**config.mk**
```make
export PLATFORM = ihp-sg13g2
export DESIGN_NAME = tdm_demux_1x4_flat
export DESIGN_NICKNAME = d
export VERILOG_FILES = /design/src/rtl/tdm_demux_1x4_pkg.sv /design/src/rtl/tdm_demux_1x4_if.sv /design/src/rtl/tdm_demux_1x4_slot_decode.sv /design/src/rtl/tdm_demux_1x4.sv /design/src/flat_wrapper.sv
export SDC_FILE = /design/constraint.sdc
export NUM_CORES = 1
export LEC_CHECK = 0
export ABC_CLOCK_PERIOD_IN_PS = 1500
export BUFFER_PORTS_ARGS = -buffer_cell sg13g2_buf_4
export CORE_AREA = 25 25 88 91
export DETAILED_ROUTE_END_ITERATION = 7
export DIE_AREA = 0 0 113 116
export PLACE_DENSITY = 0.45
export SYNTH_ARGS = -nofsm -noshare
export SYNTH_HDL_FRONTEND = slang
export SYNTH_SLANG_ARGS = --single-unit
export TNS_END_PERCENT = 1
```
**constraint.sdc**
```tcl
create_clock -name clk -period 1.5 [get_ports clk]
set_clock_uncertainty 0.05 [all_clocks]
set_input_delay 0.3 -clock clk [delete_from_list [all_inputs] [get_ports clk]]
set_output_delay 0.3 -clock clk [all_outputs]
set_load 0.005 [all_outputs]
```
**src/rtl/tdm_demux_1x4_pkg.sv**
```systemverilog
// Shared TDM definitions. The transmitter mux/counter and the demux both use them,
// so slot numbering and channel placement are the same on both ends of the link.
package tdm_pkg;

    localparam int CHANNELS = 4;
    localparam int SLOT_W   = 2;

    typedef enum logic {
        HUNT,
        LOCKED
    } state_e;

    // Bit offset of a channel inside a packed, slot-ordered word.
    function automatic int unsigned slot_lsb(input logic [SLOT_W-1:0] slot,
                                             input int unsigned       width);
        return int'(slot) * width;
    endfunction

endpackage

```
**src/rtl/tdm_demux_1x4_if.sv**
```systemverilog
// Serial TDM link on one side, parallel channel outputs on the other.
interface tdm_demux_1x4_if #(
    parameter int WIDTH = 1
);
    import tdm_pkg::*;

    logic [WIDTH-1:0]          In;
    logic                      In_valid;
    logic                      Frame_sync;
    logic [CHANNELS*WIDTH-1:0] Out;
    logic                      Out_valid;
    logic [SLOT_W-1:0]         Slot;
    logic                      Locked;
    logic                      Sync_err;

    modport master (
        output In, In_valid, Frame_sync,
        input  Out, Out_valid, Slot, Locked, Sync_err
    );

    modport slave (
        input  In, In_valid, Frame_sync,
        output Out, Out_valid, Slot, Locked, Sync_err
    );

endinterface

```
**src/rtl/tdm_demux_1x4_slot_decode.sv**
```systemverilog
// One-hot write-enable decoder: selects the channel register written by a beat.
module tdm_slot_decode
    import tdm_pkg::*;
(
    input  logic [SLOT_W-1:0]   slot,
    input  logic                en,
    output logic [CHANNELS-1:0] we
);

    always_comb begin
        we       = '0;
        we[slot] = en;
    end

endmodule

```
**src/rtl/tdm_demux_1x4.sv**
```systemverilog
// Four-channel TDM demultiplexer: locks on the slot-0 frame-sync marker, gathers a
// frame in shadow registers and publishes it in parallel with a one-cycle valid pulse.
module tdm_demux_1x4
    import tdm_pkg::*;
#(
    parameter int WIDTH = 1
) (
    input  logic           clk,
    input  logic           rst,
    tdm_demux_1x4_if.slave bus
);

    localparam int SHADOW_W = (CHANNELS - 1) * WIDTH;
    localparam int OUT_W    = CHANNELS * WIDTH;

    state_e                state_q, state_d;
    logic [SLOT_W-1:0]     slot_q, slot_d;
    logic [SHADOW_W-1:0]   shadow_q, shadow_d;
    logic [OUT_W-1:0]      out_q, out_d;
    logic                  out_valid_q, out_valid_d;
    logic                  sync_err_q, sync_err_d;

    logic                  sync_beat;
    logic                  wr_en;
    logic [SLOT_W-1:0]     wr_slot;
    logic [CHANNELS-1:0]   we;

    // A sync beat always restarts the frame at slot 0, whatever the counter says.
    assign sync_beat = bus.In_valid & bus.Frame_sync;
    assign wr_slot   = bus.Frame_sync ? '0 : slot_q;
    assign wr_en     = bus.In_valid & (bus.Frame_sync | (state_q == LOCKED));

    tdm_slot_decode u_slot_decode (
        .slot (wr_slot),
        .en   (wr_en),
        .we   (we)
    );

    always_comb begin
        state_d     = state_q;
        slot_d      = slot_q;
        shadow_d    = shadow_q;
        out_d       = out_q;
        out_valid_d = 1'b0;
        sync_err_d  = 1'b0;

        for (int k = 0; k < CHANNELS - 1; k++) begin
            if (we[k]) begin
                shadow_d[slot_lsb(SLOT_W'(k), WIDTH) +: WIDTH] = bus.In;
            end
        end

        // The last slot is never shadowed; it goes straight into the published frame.
        if (we[CHANNELS-1]) begin
            out_d       = {bus.In, shadow_q};
            out_valid_d = 1'b1;
        end

        case (state_q)
            HUNT: begin
                if (sync_beat) begin
                    state_d = LOCKED;
                    slot_d  = SLOT_W'(1);
                end
            end
            LOCKED: begin
                if (sync_beat) begin
                    sync_err_d = (slot_q != '0);
                    slot_d     = SLOT_W'(1);
                end else if (bus.In_valid) begin
                    slot_d = slot_q + SLOT_W'(1);
                end
            end
            default: begin
                state_d = HUNT;
                slot_d  = '0;
            end
        endcase
    end

    always_ff @(posedge clk) begin
        if (rst) begin
            state_q     <= HUNT;
            slot_q      <= '0;
            shadow_q    <= '0;
            out_q       <= '0;
            out_valid_q <= 1'b0;
            sync_err_q  <= 1'b0;
        end else begin
            state_q     <= state_d;
            slot_q      <= slot_d;
            shadow_q    <= shadow_d;
            out_q       <= out_d;
            out_valid_q <= out_valid_d;
            sync_err_q  <= sync_err_d;
        end
    end

    assign bus.Out       = out_q;
    assign bus.Out_valid = out_valid_q;
    assign bus.Slot      = slot_q;
    assign bus.Locked    = (state_q == LOCKED);
    assign bus.Sync_err  = sync_err_q;

endmodule

```
**src/flat_wrapper.sv**
```systemverilog
// flat-port wrapper written by rule: the top's interface ports become plain ports
module tdm_demux_1x4_flat import tdm_pkg::*;
#(
    parameter int WIDTH = 1
)
  (clk, rst, bus_In, bus_In_valid, bus_Frame_sync, bus_Out, bus_Out_valid, bus_Slot, bus_Locked, bus_Sync_err);
  tdm_demux_1x4_if #(.WIDTH(WIDTH)) bus_i ();
  input  logic clk;
  input  logic rst;
  input wire logic [$bits(bus_i.In)-1:0] bus_In;
  input wire logic [$bits(bus_i.In_valid)-1:0] bus_In_valid;
  input wire logic [$bits(bus_i.Frame_sync)-1:0] bus_Frame_sync;
  output wire logic [$bits(bus_i.Out)-1:0] bus_Out;
  output wire logic [$bits(bus_i.Out_valid)-1:0] bus_Out_valid;
  output wire logic [$bits(bus_i.Slot)-1:0] bus_Slot;
  output wire logic [$bits(bus_i.Locked)-1:0] bus_Locked;
  output wire logic [$bits(bus_i.Sync_err)-1:0] bus_Sync_err;
  assign bus_i.In = bus_In;
  assign bus_i.In_valid = bus_In_valid;
  assign bus_i.Frame_sync = bus_Frame_sync;
  assign bus_Out = bus_i.Out;
  assign bus_Out_valid = bus_i.Out_valid;
  assign bus_Slot = bus_i.Slot;
  assign bus_Locked = bus_i.Locked;
  assign bus_Sync_err = bus_i.Sync_err;
  tdm_demux_1x4 #(.WIDTH(WIDTH)) u_core (.clk(clk), .rst(rst), .bus(bus_i));
endmodule
```
# --- After elaboration in Yosys (flattened, before gate mapping) ---
# Cells that the tools add are included.
word_totals:
  out_inout_bits: 9
  regBits: 12
  inputBits: 5
classes:
  order_cmp: 2
  bitwise_logic: 6
  n_reduce_logical: 4
  n_addsub: 1
  mux: 10
  n_eq_ne: 2
ops:
  columns: ["op", "count"]
  rows:
  - ["$mux W2", 4]
  - ["$and A4 B4 Y4", 1]
  - ["$mux W1", 4]
  - ["$pmux W2 S2", 1]
  - ["$lt A2 B3 Y1 const B", 1]
  - ["$ne A3 B3 Y1 const B", 1]
  - ["$reduce_or A3 Y1", 1]
  - ["$add A2 B1 Y2 const B", 1]
  - ["$and A1 B1 Y1", 2]
  - ["$demux W1 S2", 1]
  - ["$ge A2 B1 Y1 const B", 1]
  - ["$ne A2 B1 Y1 const B", 1]
  - ["$not A1 Y1", 2]
  - ["$reduce_and A2 Y1", 1]
  - ["$reduce_bool A2 Y1", 1]
  - ["$logic_and A1 B1 Y1", 1]
  - ["$or A1 B1 Y1", 1]

# --- Longest topological paths before layout ---
# Gate-level depths: netlist of run 1.
depth:
  depth_word: 7
  mapped_depth: 4

# --- Hierarchy ---
# A second synthesis of run 1 with hierarchy kept.
unflattened:
  cells_unflattened: 59
  area_unflattened_um2: 999.7
by_module_without_submodules:
  columns: ["module", "area_per_inst_um2", "n_inst", "cells_per_inst"]
  rows:
  - ["tdm_demux_1x4", 938.0, 1, 53]
  - ["tdm_slot_decode", 61.7, 1, 6]

# --- Worst setup path before layout of run 1 ---
# OpenSTA, ideal clock, no wires.
synth_path:
  path_kind: "input port to flip-flop"
  startpoint: "in bus_Frame_sync"
  endpoint: "reg u_core.out_q[3] (netlist: u_core.bus.Out[3])"
  t_required_ns: 1.328
  path_stages: 3
  t_arrival_ns: 0.809
  n_path_buf: 0
  path_slack_ns: 0.519
  cell_sequence: "nand3b_1 -> nor3_2 -> mux2_1"
synth_between:
  elab_chain_cells: 6
  elab_cells_between_ends: 9
  cone_classes: "order compare (2); mux (3); bitwise (3); reduce/logical (1)"
synth_lines:
  columns: ["element", "line_no", "text"]
  rows:
  - ["from (decl)", "flat_wrapper.sv:12", "input wire logic [$bits(bus_i.Frame_sync)-1:0] bus_Frame_sync;"]
  - ["$mux W2", "tdm_demux_1x4.sv:30", "assign wr_slot = bus.Frame_sync ? '0 : slot_q;"]
  - ["$lt A2 B3 Y1 (not written as such) / $ge A2 B1 Y1 (equally long branches)", "tdm_demux_1x4_slot_decode.sv:12", "we[slot] = en;"]
  - ["$logic_and A1 B1 Y1 (not written as such)", "tdm_demux_1x4_slot_decode.sv:12", null]
  - ["$mux W1 (not written as such)", "tdm_demux_1x4_slot_decode.sv:12", null]
  - ["$demux W1 S2", "tdm_demux_1x4_slot_decode.sv:12", null]
  - ["$and A4 B4 Y4 (no source line) (*)", null, null]
  - ["to (signal assigned)", "tdm_demux_1x4.sv:93", "out_q <= out_d;"]
  - ["to (decl)", "tdm_demux_1x4.sv:19", "logic [OUT_W-1:0] out_q, out_d;"]
# Mark *: on every way between the ends. The rest lies on a longest branch, timed or not.
# A chain may end at the register's enable or synchronous reset.

# --- Worst setup path after layout of run 1 ---
layout_path:
  startpoint: "reg u_core.state_q (netlist: u_core.bus.Locked)"
  endpoint: "reg u_core.out_q[0] (netlist: u_core.bus.Out[0])"
layout_between:
  elab_chain_cells: 3
layout_lines:
  columns: ["element", "line_no", "text"]
  rows:
  - ["from (decl)", "tdm_demux_1x4.sv:16", "state_e state_q, state_d;"]
  - ["from (signal assigned)", "tdm_demux_1x4.sv:90", "state_q <= state_d;"]
  - ["$or A1 B1 Y1", "tdm_demux_1x4.sv:31", "assign wr_en = bus.In_valid & (bus.Frame_sync | (state_q == LOCKED));"]
  - ["$and A1 B1 Y1", "tdm_demux_1x4.sv:31", null]
  - ["$and A4 B4 Y4 (no source line)", null, null]
# Every way passes these cells.

==> impl_metrics.toml, run 1 <==
[clock_tree]
clkLatencyLatePin_ns = 0.16
clock_tree_buffer_depth = 2
cts_made_buffers = 3
cts-root-buf = "buf_2"
ctsHoldBuffers = 0
postCtsResizedCells = 0
cts_tree = "done"
clk_pin_slew_worst_paths_ns = 0.06
post-cts-setup-buffers = 0
h-tree-depth = 1
tritoncts_num_sinks = 12

[setup_path]
crit_required_ns = 1.50
largest_fanout_on_the_critical_path = 7
launch_point_of_the_worst_reg_to_reg_path = "u_core.bus.Locked"
worst_ep_arrival_time_ns = 1.01
crit_path_end_kind = "flip-flop"
critical_path.startpoint_type = "flip-flop"
r2r_slack_ns = 0.49
path_class = "flip-flop to flip-flop"
worstReg2RegEnd = "u_core.bus.Out[0]"
reg2reg_depth = 3

[sta]
drv_fanout = 0
worst-slew-pin-transition_ns = 0.2189
min_period_ns = 1.006
crit_share_post_route = 0.6705
hold-worst-slack_ns = 0.2362
setup_viol = 0
timing.setup.tns_ns = 0
maxSlewViolCount = 0
unrepaired_setup_endpoints_after_global_routing = "no"
max-slew-margin-rel = 0.9127
max_clock_freq_ghz = 0.9943
layout_setup_ws_ns = 0.4942
finalHoldViolCount = 0

[global_routing]
grt_first_pass_wirelength_um = 2541
grt_overflow = 0
largest_net_degree_at_the_start_of_global_routing = 8
gr-usage-all-layers = 0.01918
grt_antenna_before_repair = 0
first_global_vias = 409

[finish]
area_growth_pct = 29.48
nNetsFinal = 86
finish.utilization = 0.3240
most_common_cell_after_layout_fill_and_taps_aside = "buf_4"
count_of_inserted_antenna_diode_cells = 0
layout.cells.most_common_list = "13 x buf_4, 12 x dfrbpq_1, 12 x tiehi"
share_of_final_layout_standard_cells_stronger_than_drive_strength_1 = 0.2152

[power]
worst_case_vdd_ir_drop_uv = 1939
leakagePower_uw = 0.1746
power_density_nw_per_um2 = 441.3
netSwitchingFraction = 0.1418
p_sw_uw = 81.31
pwr-share-comb = 0.057
power.share.sequential = 0.768
internal-power_uw = 491.8
p_clk_frac = 0.175

[yosys]
synth_seq_cells = 12
seq_area_frac_synth = 0.5859
synthesis.area_per_instance_um2 = 19.30
yosys.area.top_type_share = 0.5859
synth_area_leaders = "dfrbpq_1 59%, mux2_1 13%, nor2b_1 7.2%"
cell_variety_after_synth = 17
ys_warn_count = 1
mapped_cells = 52
yosys.area.top_type = "dfrbpq_1"
mappedNetlistArea_um2 = 1003

[floorplanning]
fp-row-count = 17
core_um2 = 4010
floorplan.die.width_um = 113
pin_count = 14
die_y_um = 116
dieArea_um2 = 13110
floorplan.tapcells = 0
initial_core_util = 0.2502

[min_path]
min_delay_path_depth = 2
origin_of_the_worst_min_delay_path = "rst"
worstHoldPathType = "input pin to flip-flop"
min_to = "u_core.bus.Slot[1]"

[place]
gpl.final_weighted_congestion = 0.4778
port_buffers = 13
place_ws_ns = 0.3752
sum_of_net_half_perimeters_after_detailed_placement_um = 1385

[routing]
postRouteWirelength_um = 1659
drc_errors = 0
drt-wirelength-per-cell_um = 21.00
ant_nets = 0
total_vias_in_the_final_route = 408
detailedRoute.firstPassIterationCount = 5
via_per_inst = 5.165
initialDrtViolationCount = 21

[flow_run]
max_cap_violations = 0

[run_status]
outcome = "finished clean"
cell usage after synthesis, drive strengths merged:
master  instances
inv             5
o21ai           3
nand4           1
a22oi           1
and2            2
nand3b          1
dfrbpq         12
a21oi           4
nor2            2
nor3            2
nor4            1
nand2           1
buf             1
nor2b           8
tiehi           1
mux2            7
cells by family (layout without fill, tap and decap cells):
family / count (synthesis) / count (layout) / synth area share
flops: 12 / 12 / 0.5859
other cells: 1 / 12 / 0.007234
simple gates: 18 / 18 / 0.1718
mux: 7 / 7 / 0.1266
compound gates: 8 / 8 / 0.07411
buf+inv: 6 / 22 / 0.03436
through the flow:
step	std cells	total power (uW)	cell area (um^2)
2_1_floorplan	63	464.1	1083
3_3_place_gp	76	481.1	1272
3_5_place_dp	76	481.0	1272
4_1_cts	79	581.5	1299
5_1_grt	79	596.0	1299
6_report	79	573.2	1299
routing by layer:
metal   vias up  routed length, um  global-route usage
Metal1      227                  -                   -
Metal4        0                 24                   0
Metal2      172                873             0.04887
Metal5        -                  0                   0
Metal3        9                761             0.02968
registers in the layout, indices dropped and copies added (netlist names):
name and flops:
u_core.bus.Out_valid 1, u_core.bus.Sync_err 1, u_core.shadow_q 3, u_core.bus.Slot 2, u_core.bus.Locked 1, u_core.bus.Out 4
critical path, stage by stage (launching register included):
cell	delay (ns)
dfrbpq_1	0.26
nand3b_1	0.17
nor3_2	0.21
mux2_1	0.21
power by group through the flow:
stage	sequential, uW	clock [uW]	combinational [uW]
floorplan	447	0	16.7
global placement	448	0	32.8
detailed placement	448	0	32.8
CTS	439	110	32.9
global route	439	121	36.6
finish	440	100	32.9
worst max-delay path by stage:
stage | to | slack (ns) | startpoint | cells past startpoint
global route | u_core.bus.Out[2] | 0.41 | u_core.bus.Locked | 3
CTS | u_core.bus.Out[0] | 0.49 | u_core.bus.Locked | 3
floorplan | u_core.bus.Out[3] | 0.52 | bus_Frame_sync | 3
global placement | u_core.bus.Out[0] | 0.38 | bus_Frame_sync | 4
finish | u_core.bus.Out[0] | 0.49 | u_core.bus.Locked | 3
detailed placement | u_core.bus.Out[0] | 0.38 | bus_Frame_sync | 4
cell type report:
cell class                 instances  area (um^2)
sequential                        12        587.9
inverter                           5        27.22
timing repair buffer              14        196.0
multi-input combinational         33        373.8
fill                             267         2711
clock buffer                       3        27.22
tie                               12        87.09
No activity file was read; power rests on OpenSTA's default activity.
==> run 2, diff against run 1 <==
- ABC_CLOCK_PERIOD_IN_PS: 1500 -> 900
- PLACE_DENSITY: 0.45 -> 0.47
- clock period: 1.5 -> 0.9 ns (I/O delays scaled with it)
==> run 2 against run 1 <==
Compared with the run above:
- hold slack worse by 0.045 ns
- sequential cell count unchanged
- sequential share of layout area shrank 3.7 points
- largest power group unchanged
- cell area up 9.4%
- critical endpoint is now u_core.bus.Out[2]
- global-route usage up 0.18 points
==> impl_metrics.toml, run 2 (same netlist as run 1, synthesis figures left out) <==
[flow_run]
max_cap_violations = 0

[setup_path]
timing.critical_path.buf_inv = 1
timing.critical_path.slowest_stage_cell = "dfrbpq_2"
worst_ep_arrival_time_ns = 0.89
critical_path.startpoint_type = "flip-flop"
largest_fanout_on_the_critical_path = 5
crit_chain = "nand3b_1, nor3_2, buf_8, mux2_1"
crit_path_end_kind = "flip-flop"
crit_family = "simple AND/OR/NAND/NOR gates"
critical_path.max_stage_delay_ns = 0.22
path_class = "flip-flop to flip-flop"
crit_required_ns = 0.91

[sta]
drv_fanout = 0
min_period_ns = 0.8844
unrepaired_setup_endpoints_after_global_routing = "yes"
finalHoldViolCount = 0
crit_share_post_route = 0.9827
max-slew-margin-rel = 0.9313
hold-worst-slack_ns = 0.1916
maxSlewViolCount = 0
layout_setup_ws_ns = 0.01556
timing.setup.tns_ns = 0
worst-slew-pin-transition_ns = 0.1723
setup_viol = 0
max_clock_freq_ghz = 1.131

[routing]
ant_nets = 0
drc_errors = 0
drt-wirelength-per-cell_um = 19.04
detailedRoute.firstPassIterationCount = 3
via_per_inst = 4.554
total_vias_in_the_final_route = 419
postRouteWirelength_um = 1752
initialDrtViolationCount = 18

[clock_tree]
cts_tree = "done"
clkLatencyLatePin_ns = 0.17
clk_pin_slew_worst_paths_ns = 0.07
tritoncts_num_sinks = 12
h-tree-depth = 1
ctsHoldBuffers = 0
cts_made_buffers = 3
cts-root-buf = "buf_2"
clock_tree_buffer_depth = 2

[finish]
most_common_cell_after_layout_fill_and_taps_aside = "buf_4"
share_of_final_layout_standard_cells_stronger_than_drive_strength_1 = 0.2283
count_of_inserted_antenna_diode_cells = 0
finish.utilization = 0.3543
nNetsFinal = 98
area_growth_pct = 41.59
largest_register_ff_count = 4
layout.cells.most_common_list = "13 x buf_4, 12 x buf_1, 12 x tiehi"

[floorplanning]
fp-row-count = 17
core_um2 = 4010
floorplan.tapcells = 0
pin_count = 14
die_y_um = 116
initial_core_util = 0.2502
floorplan.die.width_um = 113
dieArea_um2 = 13110

[place]
port_buffers = 13
sum_of_net_half_perimeters_after_detailed_placement_um = 1449
gpl.final_weighted_congestion = 0.4869
place_ws_ns = -0.09345

[power]
worst_case_vdd_ir_drop_uv = 2251
internal-power_uw = 838.2
power.share.sequential = 0.742
pwr-share-comb = 0.066
p_sw_uw = 148.2
leakagePower_uw = 0.1659
p_clk_frac = 0.192
netSwitchingFraction = 0.1502
power_density_nw_per_um2 = 694.4

[global_routing]
gr-usage-all-layers = 0.02098
largest_net_degree_at_the_start_of_global_routing = 9
grt_first_pass_wirelength_um = 2937
grt_antenna_before_repair = 0
grt_overflow = 0
first_global_vias = 490

[min_path]
worstHoldPathType = "input pin to flip-flop"

[run_status]
outcome = "finished clean"
==> run 2: changes by cell type in the layout (fill, tap and decap cells not counted), sizes merged <==
cell / delta
buf: +13
==> run 2: repair_timing <==
item	in CTS	in global routing
gates resized for setup	0	2
setup endpoints to repair	5	7
pin swaps	1	2
setup buffers	1	0
==> run 2: power groups by stage <==
| stage | registers, uW | logic, uW | clock network (uW) |
|---|---|---|---|
| 2_1_floorplan | 747 | 27.9 | 0 |
| 3_3_place_gp | 746 | 65.8 | 0 |
| 3_5_place_dp | 747 | 65.6 | 0 |
| 4_1_cts | 730 | 66.1 | 201 |
| 5_1_grt | 729 | 74.2 | 225 |
| 6_report | 732 | 65.4 | 189 |
==> run 2: cell type report <==
class,instances,area [um^2]
clock buffers,4,34.47
fillers,272,2589
flip-flops and latches,12,589.7
repair buffers,26,301.2
tie cells,12,87.09
multi-input cells,33,381.0
inverters,5,27.22
==> run 2: stage by stage <==
step           total power [uW]  cell area, um^2  instances
5_1_grt                    1028             1421         92
6_report                  986.6             1421         92
2_1_floorplan             774.5             1085         63
4_1_cts                   997.0             1412         92
3_3_place_gp              811.9             1354         87
3_5_place_dp              812.1             1354         87
==> run 2: final timing paths <==
| path | from | endpoint | slack, ns | depth (start not counted) |
|---|---|---|---|---|
| max | u_core.bus.Locked | u_core.bus.Out[2] | 0.02 | 4 |
| min | bus_In_valid | u_core.bus.Sync_err | 0.19 | 4 |
| min reg2reg | u_core.bus.Locked | u_core.bus.Locked | 0.27 | 2 |
| max reg2reg | u_core.bus.Locked | u_core.bus.Out[2] | 0.02 | 4 |
==> run 2: tightest hold or removal path, cell delays in order <==
cell and delay [ns]:
buf_4 0.06, buf_1 0.07, nand2_1 0.04, nor4_1 0.04
==> run 2: layer usage <==
metal | GRT usage | wire [um]
Metal2 | 0.05556 | 1036
Metal3 | 0.03080 | 716
Metal5 | 0 | 0
Metal4 | 0 | 0
==> run 3, diff against run 2 <==
- MAX_ROUTING_LAYER: unset -> Metal4
==> run 3 against run 2 <==
Compared with the run above:
- cell area is the same
- fmax grew 0.43%
- sequential power is essentially flat
- critical endpoint unchanged
- largest power group unchanged
- largest cell class unchanged
- routed wire length up 0.17%
- highest routed layer unchanged
==> impl_metrics.toml, run 3 (same netlist as run 1, synthesis figures left out) <==
[floorplanning]
pin_count = 14
fp-row-count = 17
core_um2 = 4010
dieArea_um2 = 13110
floorplan.tapcells = 0
initial_core_util = 0.2502
die_y_um = 116
floorplan.die.width_um = 113

[routing]
via_per_inst = 4.598
drc_errors = 0
metal4WireLength_um = 0
detailedRoute.firstPassIterationCount = 3
total_vias_in_the_final_route = 423
sum_of_routed_wire_segments_on_metal2_um = 1036
initialDrtViolationCount = 16
routed-wl-metal3_um = 719
topRoutingLayerUsed = "Metal3"
ant_nets = 0
drt-wirelength-per-cell_um = 19.08
postRouteWirelength_um = 1755

[power]
worst_case_vdd_ir_drop_uv = 2251
power_density_nw_per_um2 = 695.2
leakagePower_uw = 0.1659

[sta]
worst-slew-pin-transition_ns = 0.1729
setup_viol = 0
max-slew-margin-rel = 0.9310
drv_fanout = 0
timing.setup.tns_ns = 0
maxSlewViolCount = 0
finalHoldViolCount = 0
unrepaired_setup_endpoints_after_global_routing = "yes"
max_clock_freq_ghz = 1.136
hold-worst-slack_ns = 0.1924
min_period_ns = 0.8806
crit_share_post_route = 0.9785
layout_setup_ws_ns = 0.01937

[flow_run]
max_cap_violations = 0

[setup_path]
largest_fanout_on_the_critical_path = 5
crit_required_ns = 0.91
worst_ep_arrival_time_ns = 0.89
crit_path_end_kind = "flip-flop"
path_class = "flip-flop to flip-flop"
crit_family = "simple AND/OR/NAND/NOR gates"
timing.critical_path.buf_inv = 1
critical_path.startpoint_type = "flip-flop"
crit_chain = "nand3b_1, nor3_2, buf_8, mux2_1"
critical_path.max_stage_delay_ns = 0.22
timing.critical_path.slowest_stage_cell = "dfrbpq_2"

[global_routing]
first_global_vias = 497
gr-usage-all-layers = 0.02894
grt_antenna_before_repair = 0
grt_overflow = 0
grt_first_pass_wirelength_um = 2937
largest_net_degree_at_the_start_of_global_routing = 9

[place]
port_buffers = 13
gpl.final_weighted_congestion = 0.5991
place_ws_ns = -0.09345
sum_of_net_half_perimeters_after_detailed_placement_um = 1449
placedInstanceArea_um2 = 1354

[clock_tree]
clkLatencyLatePin_ns = 0.17
tritoncts_num_sinks = 12
clk_pin_slew_worst_paths_ns = 0.07
cts_made_buffers = 3
cts-root-buf = "buf_2"
cts_tree = "done"
clock_tree_buffer_depth = 2
h-tree-depth = 1

[finish]
largest_register_ff_count = 4
finish.utilization = 0.3543
postLayoutCellArea_um2 = 1421
most_common_cell_after_layout_fill_and_taps_aside = "buf_4"
share_of_final_layout_standard_cells_stronger_than_drive_strength_1 = 0.2283
layout.cells.most_common_list = "13 x buf_4, 12 x buf_1, 12 x tiehi"
filler_cell_count = 272
count_of_inserted_antenna_diode_cells = 0
area_growth_pct = 41.59
nNetsFinal = 98

[min_path]
worstHoldPathType = "input pin to flip-flop"

[run_status]
outcome = "finished clean"
-- run 3: per-layer routing --
| layer | track usage | vias to the layer above |
|---|---|---|
| Metal3 | 0.03080 | 0 |
| Metal4 | 0 | 0 |
| Metal1 | - | 251 |
| Metal2 | 0.05556 | 172 |
| Metal5 | - | - |
-- run 3: layout make-up --
class                           count  area [um^2]  area share
Tie cell                           12        87.09     0.06130
Sequential cell                    12        589.7      0.4151
Timing Repair Buffer               26        301.2      0.2120
Clock buffer                        4        34.47     0.02427
Inverter                            5        27.22     0.01916
Multi-Input combinational cell     33        381.0      0.2682
-- run 3: through the flow --
step                      instances  total power, uW
final                            92            987.7
after detailed placement         87            812.1
after CTS                        92            997.0
after floorplan                  63            774.5
after global routing             92             1028
after global placement           87            811.9
-- run 3: worst reg2reg max path: stages, from the launching register on --
cell      delay, ns
dfrbpq_2       0.22
nand3b_1       0.14
nor3_2         0.11
buf_8          0.11
mux2_1         0.15
-- run 3: final timing paths --
| kind | startpoint | to | slack (ns) | depth (start not counted) |
|---|---|---|---|---|
| worst max register to register | u_core.bus.Locked | u_core.bus.Out[2] | 0.02 | 4 |
| worst min register to register | u_core.bus.Locked | u_core.bus.Locked | 0.27 | 2 |
| worst min-delay path | bus_In_valid | u_core.bus.Sync_err | 0.19 | 4 |
| worst max-delay path | u_core.bus.Locked | u_core.bus.Out[2] | 0.02 | 4 |
-- run 3: timing repair --
action | in CTS | in global routing
setup endpoints to repair | 5 | 7
hold endpoints to repair | 0 | 0
hold buffers | 0 | 0
pin swaps | 1 | 2
resized for setup | 0 | 2
setup buffers | 1 | 0
-- run 3: power breakdown --
part           switching [uW]  internal (uW)
registers                5.34            726
logic                    32.9           32.5
clock network             111           79.2
